==> src/rtl/main_memory_arbiter_pkg.sv <==
// main_memory_arbiter_pkg: shared state encoding and requester port indices for the main memory arbiter.
package main_memory_arbiter_pkg;

    typedef enum logic [1:0] {
        IDLE = 2'd0,
        BUSY = 2'd1,
        RESP = 2'd2
    } state_e;

    localparam logic [1:0] S_IDLE = IDLE;
    localparam logic [1:0] S_BUSY = BUSY;
    localparam logic [1:0] S_RESP = RESP;

    localparam int PORT_CTRL = 0;
    localparam int PORT_DBG  = 1;

endpackage

==> src/rtl/main_memory_arbiter_rr.sv <==
// main_memory_arbiter_rr: two-way round-robin select; on a tie the port that did not win last is granted.
module main_memory_arbiter_rr
    import main_memory_arbiter_pkg::*;
(
    input  logic [1:0] req,
    input  logic       last,
    output logic [1:0] gnt
);

    assign gnt[PORT_CTRL] = req[PORT_CTRL] & (~req[PORT_DBG] | last);
    assign gnt[PORT_DBG]  = req[PORT_DBG] & (~req[PORT_CTRL] | ~last);

endmodule

==> src/rtl/main_memory_arbiter.sv <==
// main_memory_arbiter: round-robin sharing of MAIN_MEMORY between CONTROL (port 0) and the debug loader (port 1).
// Define MAIN_MEMORY_ARBITER_TIMEOUT_EN to abandon accesses after TIMEOUT_CYCLES BUSY cycles without ACK.
module main_memory_arbiter
    import main_memory_arbiter_pkg::*;
#(
    parameter int DATAWIDTH_BUS  = 32,
    parameter int TIMEOUT_CYCLES = 16
) (
    input  logic                     MAIN_MEMORY_ARBITER_CLOCK_50,
    input  logic                     MAIN_MEMORY_ARBITER_ResetInLow_In,
    input  logic                     MAIN_MEMORY_ARBITER_Req0_In,
    input  logic                     MAIN_MEMORY_ARBITER_Req1_In,
    input  logic                     MAIN_MEMORY_ARBITER_WR0_In,
    input  logic                     MAIN_MEMORY_ARBITER_WR1_In,
    input  logic [DATAWIDTH_BUS-1:0] MAIN_MEMORY_ARBITER_Addr0_InBus,
    input  logic [DATAWIDTH_BUS-1:0] MAIN_MEMORY_ARBITER_Addr1_InBus,
    input  logic [DATAWIDTH_BUS-1:0] MAIN_MEMORY_ARBITER_WData0_InBus,
    input  logic [DATAWIDTH_BUS-1:0] MAIN_MEMORY_ARBITER_WData1_InBus,
    output logic                     MAIN_MEMORY_ARBITER_Ack0_Out,
    output logic                     MAIN_MEMORY_ARBITER_Ack1_Out,
    output logic                     MAIN_MEMORY_ARBITER_Err0_Out,
    output logic                     MAIN_MEMORY_ARBITER_Err1_Out,
    output logic [DATAWIDTH_BUS-1:0] MAIN_MEMORY_ARBITER_RData_OutBus,
    output logic [1:0]               MAIN_MEMORY_ARBITER_Grant_OutBus,
    output logic                     MAIN_MEMORY_ARBITER_RD_Out,
    output logic                     MAIN_MEMORY_ARBITER_WRMain_Out,
    output logic [DATAWIDTH_BUS-1:0] MAIN_MEMORY_ARBITER_A_OutBus,
    output logic [DATAWIDTH_BUS-1:0] MAIN_MEMORY_ARBITER_B_OutBus,
    input  logic                     MAIN_MEMORY_ARBITER_ACK_In,
    input  logic [DATAWIDTH_BUS-1:0] MAIN_MEMORY_ARBITER_Data_InBus
);

    logic [1:0]               state;
    logic                     last;
    logic [1:0]               req;
    logic [1:0]               gnt;
    logic                     sel_wr;
    logic [DATAWIDTH_BUS-1:0] sel_addr;
    logic [DATAWIDTH_BUS-1:0] sel_wdata;
    logic                     expire;

    assign req = {MAIN_MEMORY_ARBITER_Req1_In, MAIN_MEMORY_ARBITER_Req0_In};

    main_memory_arbiter_rr u_rr (
        .req  (req),
        .last (last),
        .gnt  (gnt)
    );

    assign sel_wr    = gnt[PORT_DBG] ? MAIN_MEMORY_ARBITER_WR1_In : MAIN_MEMORY_ARBITER_WR0_In;
    assign sel_addr  = gnt[PORT_DBG] ? MAIN_MEMORY_ARBITER_Addr1_InBus : MAIN_MEMORY_ARBITER_Addr0_InBus;
    assign sel_wdata = gnt[PORT_DBG] ? MAIN_MEMORY_ARBITER_WData1_InBus : MAIN_MEMORY_ARBITER_WData0_InBus;

`ifdef MAIN_MEMORY_ARBITER_TIMEOUT_EN
    localparam int CW = $clog2(TIMEOUT_CYCLES) + 1;
    logic [CW-1:0] cnt;

    // cnt holds the number of BUSY cycles already elapsed without ACK
    always_ff @(posedge MAIN_MEMORY_ARBITER_CLOCK_50 or negedge MAIN_MEMORY_ARBITER_ResetInLow_In)
        if (!MAIN_MEMORY_ARBITER_ResetInLow_In)
            cnt <= '0;
        else if (state != S_BUSY)
            cnt <= '0;
        else if (!MAIN_MEMORY_ARBITER_ACK_In)
            cnt <= cnt + CW'(1);

    assign expire = (state == S_BUSY) && (cnt == CW'(TIMEOUT_CYCLES - 1));
`else
    logic [31:0] unused_timeout;
    assign unused_timeout = TIMEOUT_CYCLES;
    assign expire = 1'b0;
`endif

    always_ff @(posedge MAIN_MEMORY_ARBITER_CLOCK_50 or negedge MAIN_MEMORY_ARBITER_ResetInLow_In) begin
        if (!MAIN_MEMORY_ARBITER_ResetInLow_In) begin
            state                            <= S_IDLE;
            last                             <= 1'b1;
            MAIN_MEMORY_ARBITER_Grant_OutBus <= '0;
            MAIN_MEMORY_ARBITER_RD_Out       <= 1'b0;
            MAIN_MEMORY_ARBITER_WRMain_Out   <= 1'b0;
            MAIN_MEMORY_ARBITER_A_OutBus     <= '0;
            MAIN_MEMORY_ARBITER_B_OutBus     <= '0;
            MAIN_MEMORY_ARBITER_RData_OutBus <= '0;
            MAIN_MEMORY_ARBITER_Ack0_Out     <= 1'b0;
            MAIN_MEMORY_ARBITER_Ack1_Out     <= 1'b0;
            MAIN_MEMORY_ARBITER_Err0_Out     <= 1'b0;
            MAIN_MEMORY_ARBITER_Err1_Out     <= 1'b0;
        end else begin
            MAIN_MEMORY_ARBITER_Ack0_Out <= 1'b0;
            MAIN_MEMORY_ARBITER_Ack1_Out <= 1'b0;
            MAIN_MEMORY_ARBITER_Err0_Out <= 1'b0;
            MAIN_MEMORY_ARBITER_Err1_Out <= 1'b0;
            case (state)
                S_IDLE: if (|req) begin
                    state                            <= S_BUSY;
                    last                             <= gnt[PORT_DBG];
                    MAIN_MEMORY_ARBITER_Grant_OutBus <= gnt;
                    MAIN_MEMORY_ARBITER_RD_Out       <= ~sel_wr;
                    MAIN_MEMORY_ARBITER_WRMain_Out   <= sel_wr;
                    MAIN_MEMORY_ARBITER_A_OutBus     <= sel_addr;
                    MAIN_MEMORY_ARBITER_B_OutBus     <= sel_wdata;
                    MAIN_MEMORY_ARBITER_RData_OutBus <= '0;
                end
                // a real ACK takes priority over a simultaneous timeout
                S_BUSY: if (MAIN_MEMORY_ARBITER_ACK_In || expire) begin
                    state                            <= S_RESP;
                    MAIN_MEMORY_ARBITER_RD_Out       <= 1'b0;
                    MAIN_MEMORY_ARBITER_WRMain_Out   <= 1'b0;
                    MAIN_MEMORY_ARBITER_RData_OutBus <= (MAIN_MEMORY_ARBITER_ACK_In && MAIN_MEMORY_ARBITER_RD_Out) ?
                                                        MAIN_MEMORY_ARBITER_Data_InBus : '0;
                    MAIN_MEMORY_ARBITER_Ack0_Out     <= MAIN_MEMORY_ARBITER_Grant_OutBus[PORT_CTRL];
                    MAIN_MEMORY_ARBITER_Ack1_Out     <= MAIN_MEMORY_ARBITER_Grant_OutBus[PORT_DBG];
                    MAIN_MEMORY_ARBITER_Err0_Out     <= ~MAIN_MEMORY_ARBITER_ACK_In & MAIN_MEMORY_ARBITER_Grant_OutBus[PORT_CTRL];
                    MAIN_MEMORY_ARBITER_Err1_Out     <= ~MAIN_MEMORY_ARBITER_ACK_In & MAIN_MEMORY_ARBITER_Grant_OutBus[PORT_DBG];
                end
                S_RESP: begin
                    state                            <= S_IDLE;
                    MAIN_MEMORY_ARBITER_Grant_OutBus <= '0;
                end
                default: state <= S_IDLE;
            endcase
        end
    end

endmodule

==> config.mk <==
export PLATFORM = ihp-sg13g2
export DESIGN_NAME = main_memory_arbiter
export DESIGN_NICKNAME = d
export VERILOG_FILES = /design/src/rtl/main_memory_arbiter_pkg.sv /design/src/rtl/main_memory_arbiter_rr.sv /design/src/rtl/main_memory_arbiter.sv
export SDC_FILE = /design/constraint.sdc
export NUM_CORES = 1
export LEC_CHECK = 0
export BUFFER_PORTS_ARGS = -buffer_cell sg13g2_buf_4
export CAP_MARGIN = 20
export CORE_AREA = 18 18 250 138
export CTS_BUF_LIST = sg13g2_buf_8
export DETAILED_ROUTE_END_ITERATION = 12
export DIE_AREA = 0 0 268 156
export PLACE_DENSITY = 0.63
export RECOVER_POWER = 25
export REMOVE_ABC_BUFFERS = 1
export SLEW_MARGIN = 20
export SYNTH_ARGS = -nofsm -noshare
export SYNTH_HDL_FRONTEND = slang
export SYNTH_SLANG_ARGS = --single-unit
==> constraint.sdc <==
create_clock -name MAIN_MEMORY_ARBITER_CLOCK_50 -period 1.5 [get_ports MAIN_MEMORY_ARBITER_CLOCK_50]
set_clock_uncertainty 0.1 [all_clocks]
set_input_delay 0.3 -clock MAIN_MEMORY_ARBITER_CLOCK_50 [delete_from_list [all_inputs] [get_ports MAIN_MEMORY_ARBITER_CLOCK_50]]
set_output_delay 0.3 -clock MAIN_MEMORY_ARBITER_CLOCK_50 [all_outputs]
set_load 0.05 [all_outputs]
==> metrics, run 1 <==
status complete, but fails checks; failing checks fanout limit; Clock Tree Root buf_8; tap cells 0; CP Launch Point state[1]; area of the core 0.0271 mm²; Netlist Area Pre-Place 0.00826 mm²; Peak Freq 783 MHz; port bufs approximately 270; FP Rows 31; CTS max path bufs 2; number of global-route vias before repair about 4800; Initial Util 0.305; crit path DAT ~1.3 ns; TritonCTS clock tree done; r2r setup slk about 0.22 ns; period utilisation layout 0.851; postcts setup bufs 0; kind of critical path flip-flop to flip-flop; first-pass GRT wire length 35900 µm; Max-Cap Viols 0; final setup fails 0; Synth cell types 20; GR Util Metal3 0.131; # IOs between 200 and 300; total track usage 0.0759; utilization of the core after routing 0.464; pwr/cell area slightly below 1000 mW/mm²; ANT cells 0; Final Hold Fails 0; Area Overhead vs Synth 52.2%; hold crit path type input port to flip-flop; routability cong. 0.588; Hold Crit Depth 3; static leakage 1020 nW; Hold Path Origin MAIN_MEMORY_ARBITER_Addr1_InBus[7]; Pins Over Slew Limit 0; worst r2r dst MAIN_MEMORY_ARBITER_A_OutBus[13]; RR Startpoint state[1]; DR vias about 4200; PnR worst setup slack approximately 0.22 ns; Metal2 Use GR 0.178; Metal4 usage 0; IR Drop Worst-Case VDD around 0.012 V; Syn. warnings 1; Slew headroom 0.899; drt wl/cell about 32 µm; Mapped Cells approximately 430; Routed Antenna Nets 0; flip-flop and latch count after synthesis between 100 and 150; R2R cell count 6; Pre-Repair DR Iteration Count 4; Overflow after GRT 0; register area share after synthesis 0.623; final wirelength about 24000 µm; largest net degree at the start of global routing 17; cts hold-fix bufs 0; final net count 919; drc violations 0; Crit path required time 1.49 ns; clk sink count between 100 and 150; Critical Path Fanout Max 8; via-per-instance ratio 5.59; share of layout cells above drive strength 1 0.399; CP endpoint kind flip-flop; latest clock arrival within the worst-skew pair around 0.23 ns; dpl hpwl between 20000 and 25000 µm; die span in x 268 µm; Worst Tran Pin Value around 0.25 ns; Clock transition at path regs ~0.04 ns; Hold Path Sink MAIN_MEMORY_ARBITER_A_OutBus[7]; RSZ-0062 raised after global routing false; Syn Area/Cell between 15 and 20 µm²; Die Footprint ~0.042 mm²; Die Height roughly 160 µm; Post-CTS Resized 0; fill count 1568; worst slack, placed between 0.15 and 0.2 ns; Tmin final 1.28 ns; max-fanout violation count 1; Starting DRT DRC Count between 100 and 150; initial antenna violation count 0; CP Launch Type flip-flop; gr busiest metal Metal2; H-tree depth 4; worst hold slack about 0.14 ns; CTS Buf Count 17
==> through the flow <==
step           instance area (µm²)  total power (W)  cells  TNS, ns
6_report                     12600           0.0125    757        0
5_1_grt                      12600           0.0131    757        0
4_1_cts                      12600           0.0126    757        0
3_5_place_dp                 12200           0.0111    733        0
3_3_place_gp                 12200           0.0110    733        0
2_1_floorplan                 7610          0.00859    395   -59.86
==> synthesized netlist by cell type <==
| cell | number | area (µm²) |
|---|---|---|
| a21o_1 | 3 | 38.1 |
| a22oi_1 | 97 | 1050 |
| and2_1 | 4 | 36.3 |
| and3_1 | 3 | 38.1 |
| buf_1 | 3 | 21.8 |
| buf_16 | 5 | 227 |
| buf_2 | 10 | 90.7 |
| buf_4 | 3 | 43.5 |
| buf_8 | 12 | 283 |
| dfrbpq_1 | 105 | 5140 |
| inv_1 | 99 | 539 |
| nand2_1 | 5 | 36.3 |
| nand2b_1 | 3 | 27.2 |
| nand3_1 | 1 | 9.07 |
| nor2_2 | 1 | 10.9 |
| nor2b_1 | 2 | 18.1 |
| nor3_1 | 1 | 9.07 |
| o21ai_1 | 68 | 617 |
| or3_1 | 1 | 12.7 |
| tielo | 1 | 7.26 |
==> layer usage <==
layer	share of wire	wire (µm)
Metal5	0.00057	14
Metal4	0.0081	197
Metal3	0.46	11300
Metal2	0.53	12900
==> layout by cell type (no fill, tap or decap) <==
master,n
nor2b_1,2
or3_1,1
tielo,2
a22oi_1,97
buf_2,6
nand3_1,1
buf_4,272
and2_1,4
inv_1,106
buf_8,23
buf_1,54
and3_1,3
a21o_1,3
o21ai_1,68
nand2_1,5
nand2b_1,3
dfrbpq_1,105
nor2_2,1
nor3_1,1
==> logic make-up (layout without fill, tap and decap cells) <==
group           Yosys count  after routing  synth area share
other cells               1              2          0.000879
compound gates          168            168             0.207
flops                   105            105             0.623
buf+inv                 132            461             0.146
simple gates             21             21            0.0239
==> flip-flops by register name (all words and copies together) (netlist names) <==
register	cells
state	2
MAIN_MEMORY_ARBITER_Ack1_Out	1
MAIN_MEMORY_ARBITER_A_OutBus	32
MAIN_MEMORY_ARBITER_Grant_OutBus	2
MAIN_MEMORY_ARBITER_RData_OutBus	32
MAIN_MEMORY_ARBITER_WRMain_Out	1
MAIN_MEMORY_ARBITER_RD_Out	1
MAIN_MEMORY_ARBITER_Ack0_Out	1
MAIN_MEMORY_ARBITER_B_OutBus	32
last	1
==> layout make-up <==
cell class,count,area [µm²],area share
multi-input cells,189,1910,0.152
tie cells,2,14.5,0.00115
repair buffers,338,4540,0.361
clock buffers,17,401,0.0319
clock inverters,7,38.1,0.00303
inverters,99,539,0.0428
flip-flops and latches,105,5140,0.409
==> where the power goes <==
part	total [W]	switching (W)	internal (W)
clock	0.00154	0.000697	0.000841
combinational	0.00512	0.00319	0.00193
sequential	0.00586	0.000461	0.00540
total	0.0125	0.00434	0.00817
==> critical path: stages (launching register included) <==
cell and delay [ns]:
dfrbpq_1 0.23, nor2_2 0.11, and3_1 0.28, buf_8 0.15
buf_1 0.13, a22oi_1 0.10, o21ai_1 0.05
==> worst max-delay path by stage <==
stage / to / slack, ns / depth (start not counted)
global placement: MAIN_MEMORY_ARBITER_A_OutBus[25] / 0.16 / 7
floorplan: last / -0.93 / 3
detailed placement: MAIN_MEMORY_ARBITER_B_OutBus[5] / 0.15 / 6
finish: MAIN_MEMORY_ARBITER_A_OutBus[13] / 0.22 / 6
global route: MAIN_MEMORY_ARBITER_B_OutBus[7] / 0.13 / 5
CTS: MAIN_MEMORY_ARBITER_B_OutBus[1] / 0.22 / 6
(Power assumes the default switching activity.)
==> inputs of run 2 (changes only) <==
- HOLD_SLACK_MARGIN: unset -> 0.15
==> run 2 against run 1 <==
The run still ends with fanout limit unresolved. Largest power group unchanged. Worst hold slack better by 0.027 ns. Non-clock buffer count increased by 92. Worst setup slack about the same. Critical path depth unchanged. First-iteration DRC count rose by 35%. Critical path type unchanged. Sequential share of layout area decreased by 4.4 points. Global-route usage grew 0.55 points.
==> metrics, run 2 (synthesized netlist as in run 1, its figures left out) <==
port bufs approximately 270; Pre-Repair DR Iteration Count 4; first-pass GRT wire length between 30000 and 40000 µm; Critical Path Fanout Max 8; Crit path required time ~1.5 ns; largest net degree at the start of global routing 17; max-fanout violation count 1; RSZ-0062 raised after global routing false; crit path DAT about 1.3 ns; final wirelength 26100 µm; die span in x 268 µm; routability cong. between 0.5 and 0.6; static leakage 956 nW; via-per-instance ratio approximately 5.5; final net count between 1000 and 1500; Die Height 156 µm; IR Drop Worst-Case VDD 0.0102 V; final setup fails 0; drc violations 0; Overflow after GRT 0; Initial Util 0.305; clk sink count approximately 110; Starting DRT DRC Count 189; Tmin final 1.28 ns; initial antenna violation count 0; Final Non-Filler Cells 849; Routed Antenna Nets 0; total track usage 0.0814; PnR worst setup slack 0.223 ns; period utilisation layout 0.851; failing checks fanout limit; area of the core 0.0271 mm²; hold crit path type input port to flip-flop; CTS max path bufs 2; CTS Buf Count 17; tap cells 0; number of global-route vias before repair slightly above 5000; FP Rows 31; worst hold slack 0.171 ns; status complete, but fails checks; Final Hold Fails 0; ANT cells 0; Pins Over Slew Limit 0; pwr/cell area ~900 mW/mm²; placed instance count 733; fill count about 1500; area occupied by multi-input gates ~0.0019 mm²; Top Registers MAIN_MEMORY_ARBITER_A_OutBus: 32 flops, MAIN_MEMORY_ARBITER_B_OutBus: 32 flops, MAIN_MEMORY_ARBITER_RData_OutBus: 32 flops; commonest non-fill, non-tap cell in the layout buf_4; # IOs roughly 270; latest clock arrival within the worst-skew pair 0.23 ns; drt wl/cell 30.8 µm; share of layout cells above drive strength 1 0.356; Worst Tran Pin Value between 0.2 and 0.3 ns; Slew headroom 0.899; Finished Cell Area 0.0141 mm²; DR vias ~4700; Peak Freq 783 MHz; most frequent cells in the layout 272 x buf_4, 106 x inv_1, 105 x dfrbpq_1; CP Launch Type flip-flop; Post-CTS Resized 0; Area Overhead vs Synth 70.4%; utilization of the core after routing 0.519; Die Footprint roughly 0.042 mm²; Clock transition at path regs 0.03 ns; TritonCTS clock tree done; kind of critical path flip-flop to flip-flop; Reg area 0.00514 mm²; dpl hpwl ~21000 µm; CP endpoint kind flip-flop; H-tree depth 4; Max-Cap Viols 0; worst slack, placed about 0.15 ns; placed cell area ~0.012 mm²; Clock Tree Root buf_8
==> run 2: cell types whose count changed in the layout (fill, tap and decap cells not counted) <==
cell	change
dlygate4sd3_1	+92
==> run 2: final timing paths <==
kind	from	end	slack, ns	cells after the start
setup / recovery	state[1]	MAIN_MEMORY_ARBITER_A_OutBus[13]	0.22	6
hold / removal	MAIN_MEMORY_ARBITER_ACK_In	state[1]	0.17	2
setup reg to reg	state[1]	MAIN_MEMORY_ARBITER_A_OutBus[13]	0.22	6
hold reg to reg	MAIN_MEMORY_ARBITER_WRMain_Out	MAIN_MEMORY_ARBITER_WRMain_Out	0.19	2
max in group asynchronous	MAIN_MEMORY_ARBITER_ResetInLow_In	MAIN_MEMORY_ARBITER_B_OutBus[3]	0.42	3
min in group asynchronous	MAIN_MEMORY_ARBITER_ResetInLow_In	MAIN_MEMORY_ARBITER_RData_OutBus[8]	0.35	1
==> run 2: stage by stage <==
step,power [W],setup TNS [ns]
detailed placement,0.0111,0
finish,0.0127,0
global route,0.0133,0
global placement,0.0110,0
CTS,0.0128,0
floorplan,0.00859,-59.86
==> run 2: worst max-delay path: stages (launching register included) <==
cell and delay (ns):
dfrbpq_1 0.23, nor2_2 0.11, and3_1 0.27, buf_8 0.15, buf_1 0.13, a22oi_1 0.10
o21ai_1 0.05
==> run 2: cell type report <==
class | count | share of cell area
tie | 2 | 0.00103
clock buffer | 17 | 0.0285
clock inverter | 7 | 0.00271
timing repair buffer | 430 | 0.429
inverter | 99 | 0.0383
multi-input combinational | 189 | 0.136
sequential | 105 | 0.365
==> run 2: repair_timing <==
item	4_1_cts	5_1_grt
setup buffers	0	0
endpoints found under the hold margin	92	0
hold buffers	92	0
==> run 2: routing by layer <==
metal | wire [µm] | track usage | share of wire | up-vias
Metal5 | 0 | 0 | 0 | -
Metal1 | - | - | - | 2374
Metal4 | 416 | 0.00149 | 0.016 | 0
Metal3 | 11500 | 0.132 | 0.44 | 69
Metal2 | 14300 | 0.201 | 0.55 | 2216
==> run 2: report_power, final <==
part / internal [W] / switching, W
Sequential: 0.00540 / 0.000468
Combinational: 0.00206 / 0.00324
Clock: 0.000841 / 0.000689
==> inputs of run 3 (changes only) <==
- clock period: 1.5 -> 1.3 ns (I/O delays scaled with it)
==> run 3 against run 2 <==
The flow still finishes with violations (fanout limit). Register-to-register slack got worse by 0.13 ns. Critical path type unchanged. Cell count rose by 7.7%. Count of clock-buffer cells in the layout did not move. Utilization rose by 4.0 points. First-iteration DRC count rose by 24%. Sequential cell count did not move. Sequential power rose by 16%. Critical path depth did not move. Non-clock buffer count rose by 65. Fmax rose by 5.4%. Clock power rose by 16%. Routed wire length rose by 10%.
==> metrics, run 3 (synthesized netlist as in run 1, its figures left out) <==
pwr/cell area between 900 and 1000 mW/mm²; Initial Util 0.305; Die Height 156 µm; die span in x 268 µm; Metal3 WL between 10000 and 15000 µm; Overflow after GRT 0; Top Registers MAIN_MEMORY_ARBITER_A_OutBus: 32 flops, MAIN_MEMORY_ARBITER_B_OutBus: 32 flops, MAIN_MEMORY_ARBITER_RData_OutBus: 32 flops; final net count roughly 1100; Pins Over Slew Limit 0; failing checks fanout limit; drt wl/cell 31.5 µm; status complete, but fails checks; initial antenna violation count 0; Max-Cap Viols 0; kind of critical path flip-flop to flip-flop; Worst Tran Pin Value between 0.2 and 0.25 ns; drc violations 0; RR Startpoint state[1]; clk sink count 105; Metal4 Wirelength 750 µm; share of layout cells above drive strength 1 0.347; CP delay by family, top simple AND/OR/NAND/NOR gates; Die Footprint about 0.042 mm²; fill count 1393; first-pass GRT wire length 42700 µm; Peak Freq about 830 MHz; via-per-instance ratio between 5 and 6; Pint 0.00972 W; clock share of power 0.120; static leakage 922 nW; Crit path required time approximately 1.3 ns; final setup fails 0; Switching Power just over 0.005 W; ANT cells 0; CP Launch Point state[1]; hold crit path type input port to flip-flop; total track usage 0.0905; TritonCTS clock tree done; Slowest cell on crit path dfrbpq_1; crit path DAT between 1 and 1.5 ns; RSZ-0062 raised after global routing false; CP endpoint kind flip-flop; combinational share of power 0.425; Critical Path Fanout Max 8; CP bufs+invs 2; Metal2 wire length between 15000 and 20000 µm; CP Launch Type flip-flop; tap cells 0; CTS Buf Count 17; commonest non-fill, non-tap cell in the layout buf_4; Final Hold Fails 0; area of the core around 0.027 mm²; max-fanout violation count 1; final wirelength just under 30000 µm; dpl hpwl between 20000 and 25000 µm; Clock Tree Root buf_8; port bufs roughly 270; postcts setup bufs 0; latest clock arrival within the worst-skew pair 0.23 ns; Hold Path Origin MAIN_MEMORY_ARBITER_Addr0_InBus[13]; Sw Share 0.347; routability cong. 0.586; Slew headroom 0.905; Seq pwr share 0.455; DR vias roughly 5000; H-tree depth 4; Pre-Repair DR Iteration Count 5; FP Rows 31; critical path's largest stage delay between 0.2 and 0.25 ns; # IOs approximately 270; Area Overhead vs Synth 83.4%; Routed Antenna Nets 0; largest net degree at the start of global routing 17; CTS max path bufs 2; most frequent cells in the layout 269 x buf_4, 156 x dlygate4sd3_1, 106 x inv_1; Clock transition at path regs 0.03 ns; period utilisation layout 0.932; number of global-route vias before repair between 5000 and 6000; worst hold slack 0.163 ns; Tot Pwr 0.0149 W; Tmin final approximately 1.2 ns; CP cell instances nor2_2 > and3_2 > buf_2 > buf_4 > a22oi_1 > o21ai_1; IR Drop Worst-Case VDD between 0.015 and 0.02 V; Starting DRT DRC Count between 200 and 250
[run 3: cell types whose count changed in the layout (fill, tap and decap cells not counted), sizes merged]
cell,previous run,this run
buf,355,356
dlygate4sd3,92,156
[run 3: layer usage]
layer / vias to the layer above / track usage / part of all wire
Metal3: 128 / 0.132 / 0.40
Metal1: 2505 / - / -
Metal4: 0 / 0.00309 / 0.026
Metal2: 2393 / 0.241 / 0.57
Metal5: - / 0 / 0
[run 3: through the flow]
step | setup WS (ns) | area (µm²) | utilization | std cells | TNS, ns
floorplan | -1.09 | 7610 | - | 395 | -70.85
global placement | 0.0867 | 12200 | 0.450 | 734 | 0
detailed placement | 0.0354 | 12200 | 0.450 | 734 | 0
CTS | 0.0534 | 15100 | 0.558 | 910 | 0
finish | 0.0889 | 15200 | 0.559 | 914 | 0
global route | 0.00684 | 15200 | 0.559 | 914 | 0
[run 3: worst paths after layout]
kind	to	slack, ns	cells past startpoint
max	MAIN_MEMORY_ARBITER_A_OutBus[28]	0.09	6
min	MAIN_MEMORY_ARBITER_A_OutBus[13]	0.16	3
max reg2reg	MAIN_MEMORY_ARBITER_A_OutBus[28]	0.09	6
min reg2reg	MAIN_MEMORY_ARBITER_Ack0_Out	0.20	1
max in group asynchronous	MAIN_MEMORY_ARBITER_A_OutBus[22]	0.28	3
min in group asynchronous	MAIN_MEMORY_ARBITER_RData_OutBus[21]	0.41	2
[run 3: tightest hold or removal path, stage by stage]
cell,delay (ns)
buf_4,0.06
a22oi_1,0.08
o21ai_1,0.05
[run 3: repair_timing]
item / 4_1_cts / 5_1_grt
setup endpoints to repair: 0 / 39
endpoints found under the hold margin: 98 / 4
resized for setup: 0 / 9
hold buffers: 152 / 4
[run 3: final cells by class]
cell class | instances | area [µm²] | area share
Timing Repair Buffer | 495 | 7110 | 0.469
Sequential cell | 105 | 5140 | 0.339
Multi-Input combinational cell | 189 | 1910 | 0.126
Inverter | 99 | 539 | 0.0356
Clock buffer | 17 | 401 | 0.0265
Clock inverter | 7 | 38.1 | 0.00251
Tie cell | 2 | 14.5 | 0.000958
[run 3: power by group through the flow]
stage               logic (W)  clock network, W  registers (W)
floorplan             0.00121                 0        0.00871
global placement      0.00590                 0        0.00678
detailed placement    0.00599                 0        0.00680
CTS                   0.00628           0.00183        0.00677
global route          0.00671           0.00194        0.00687
finish                0.00633           0.00178        0.00678
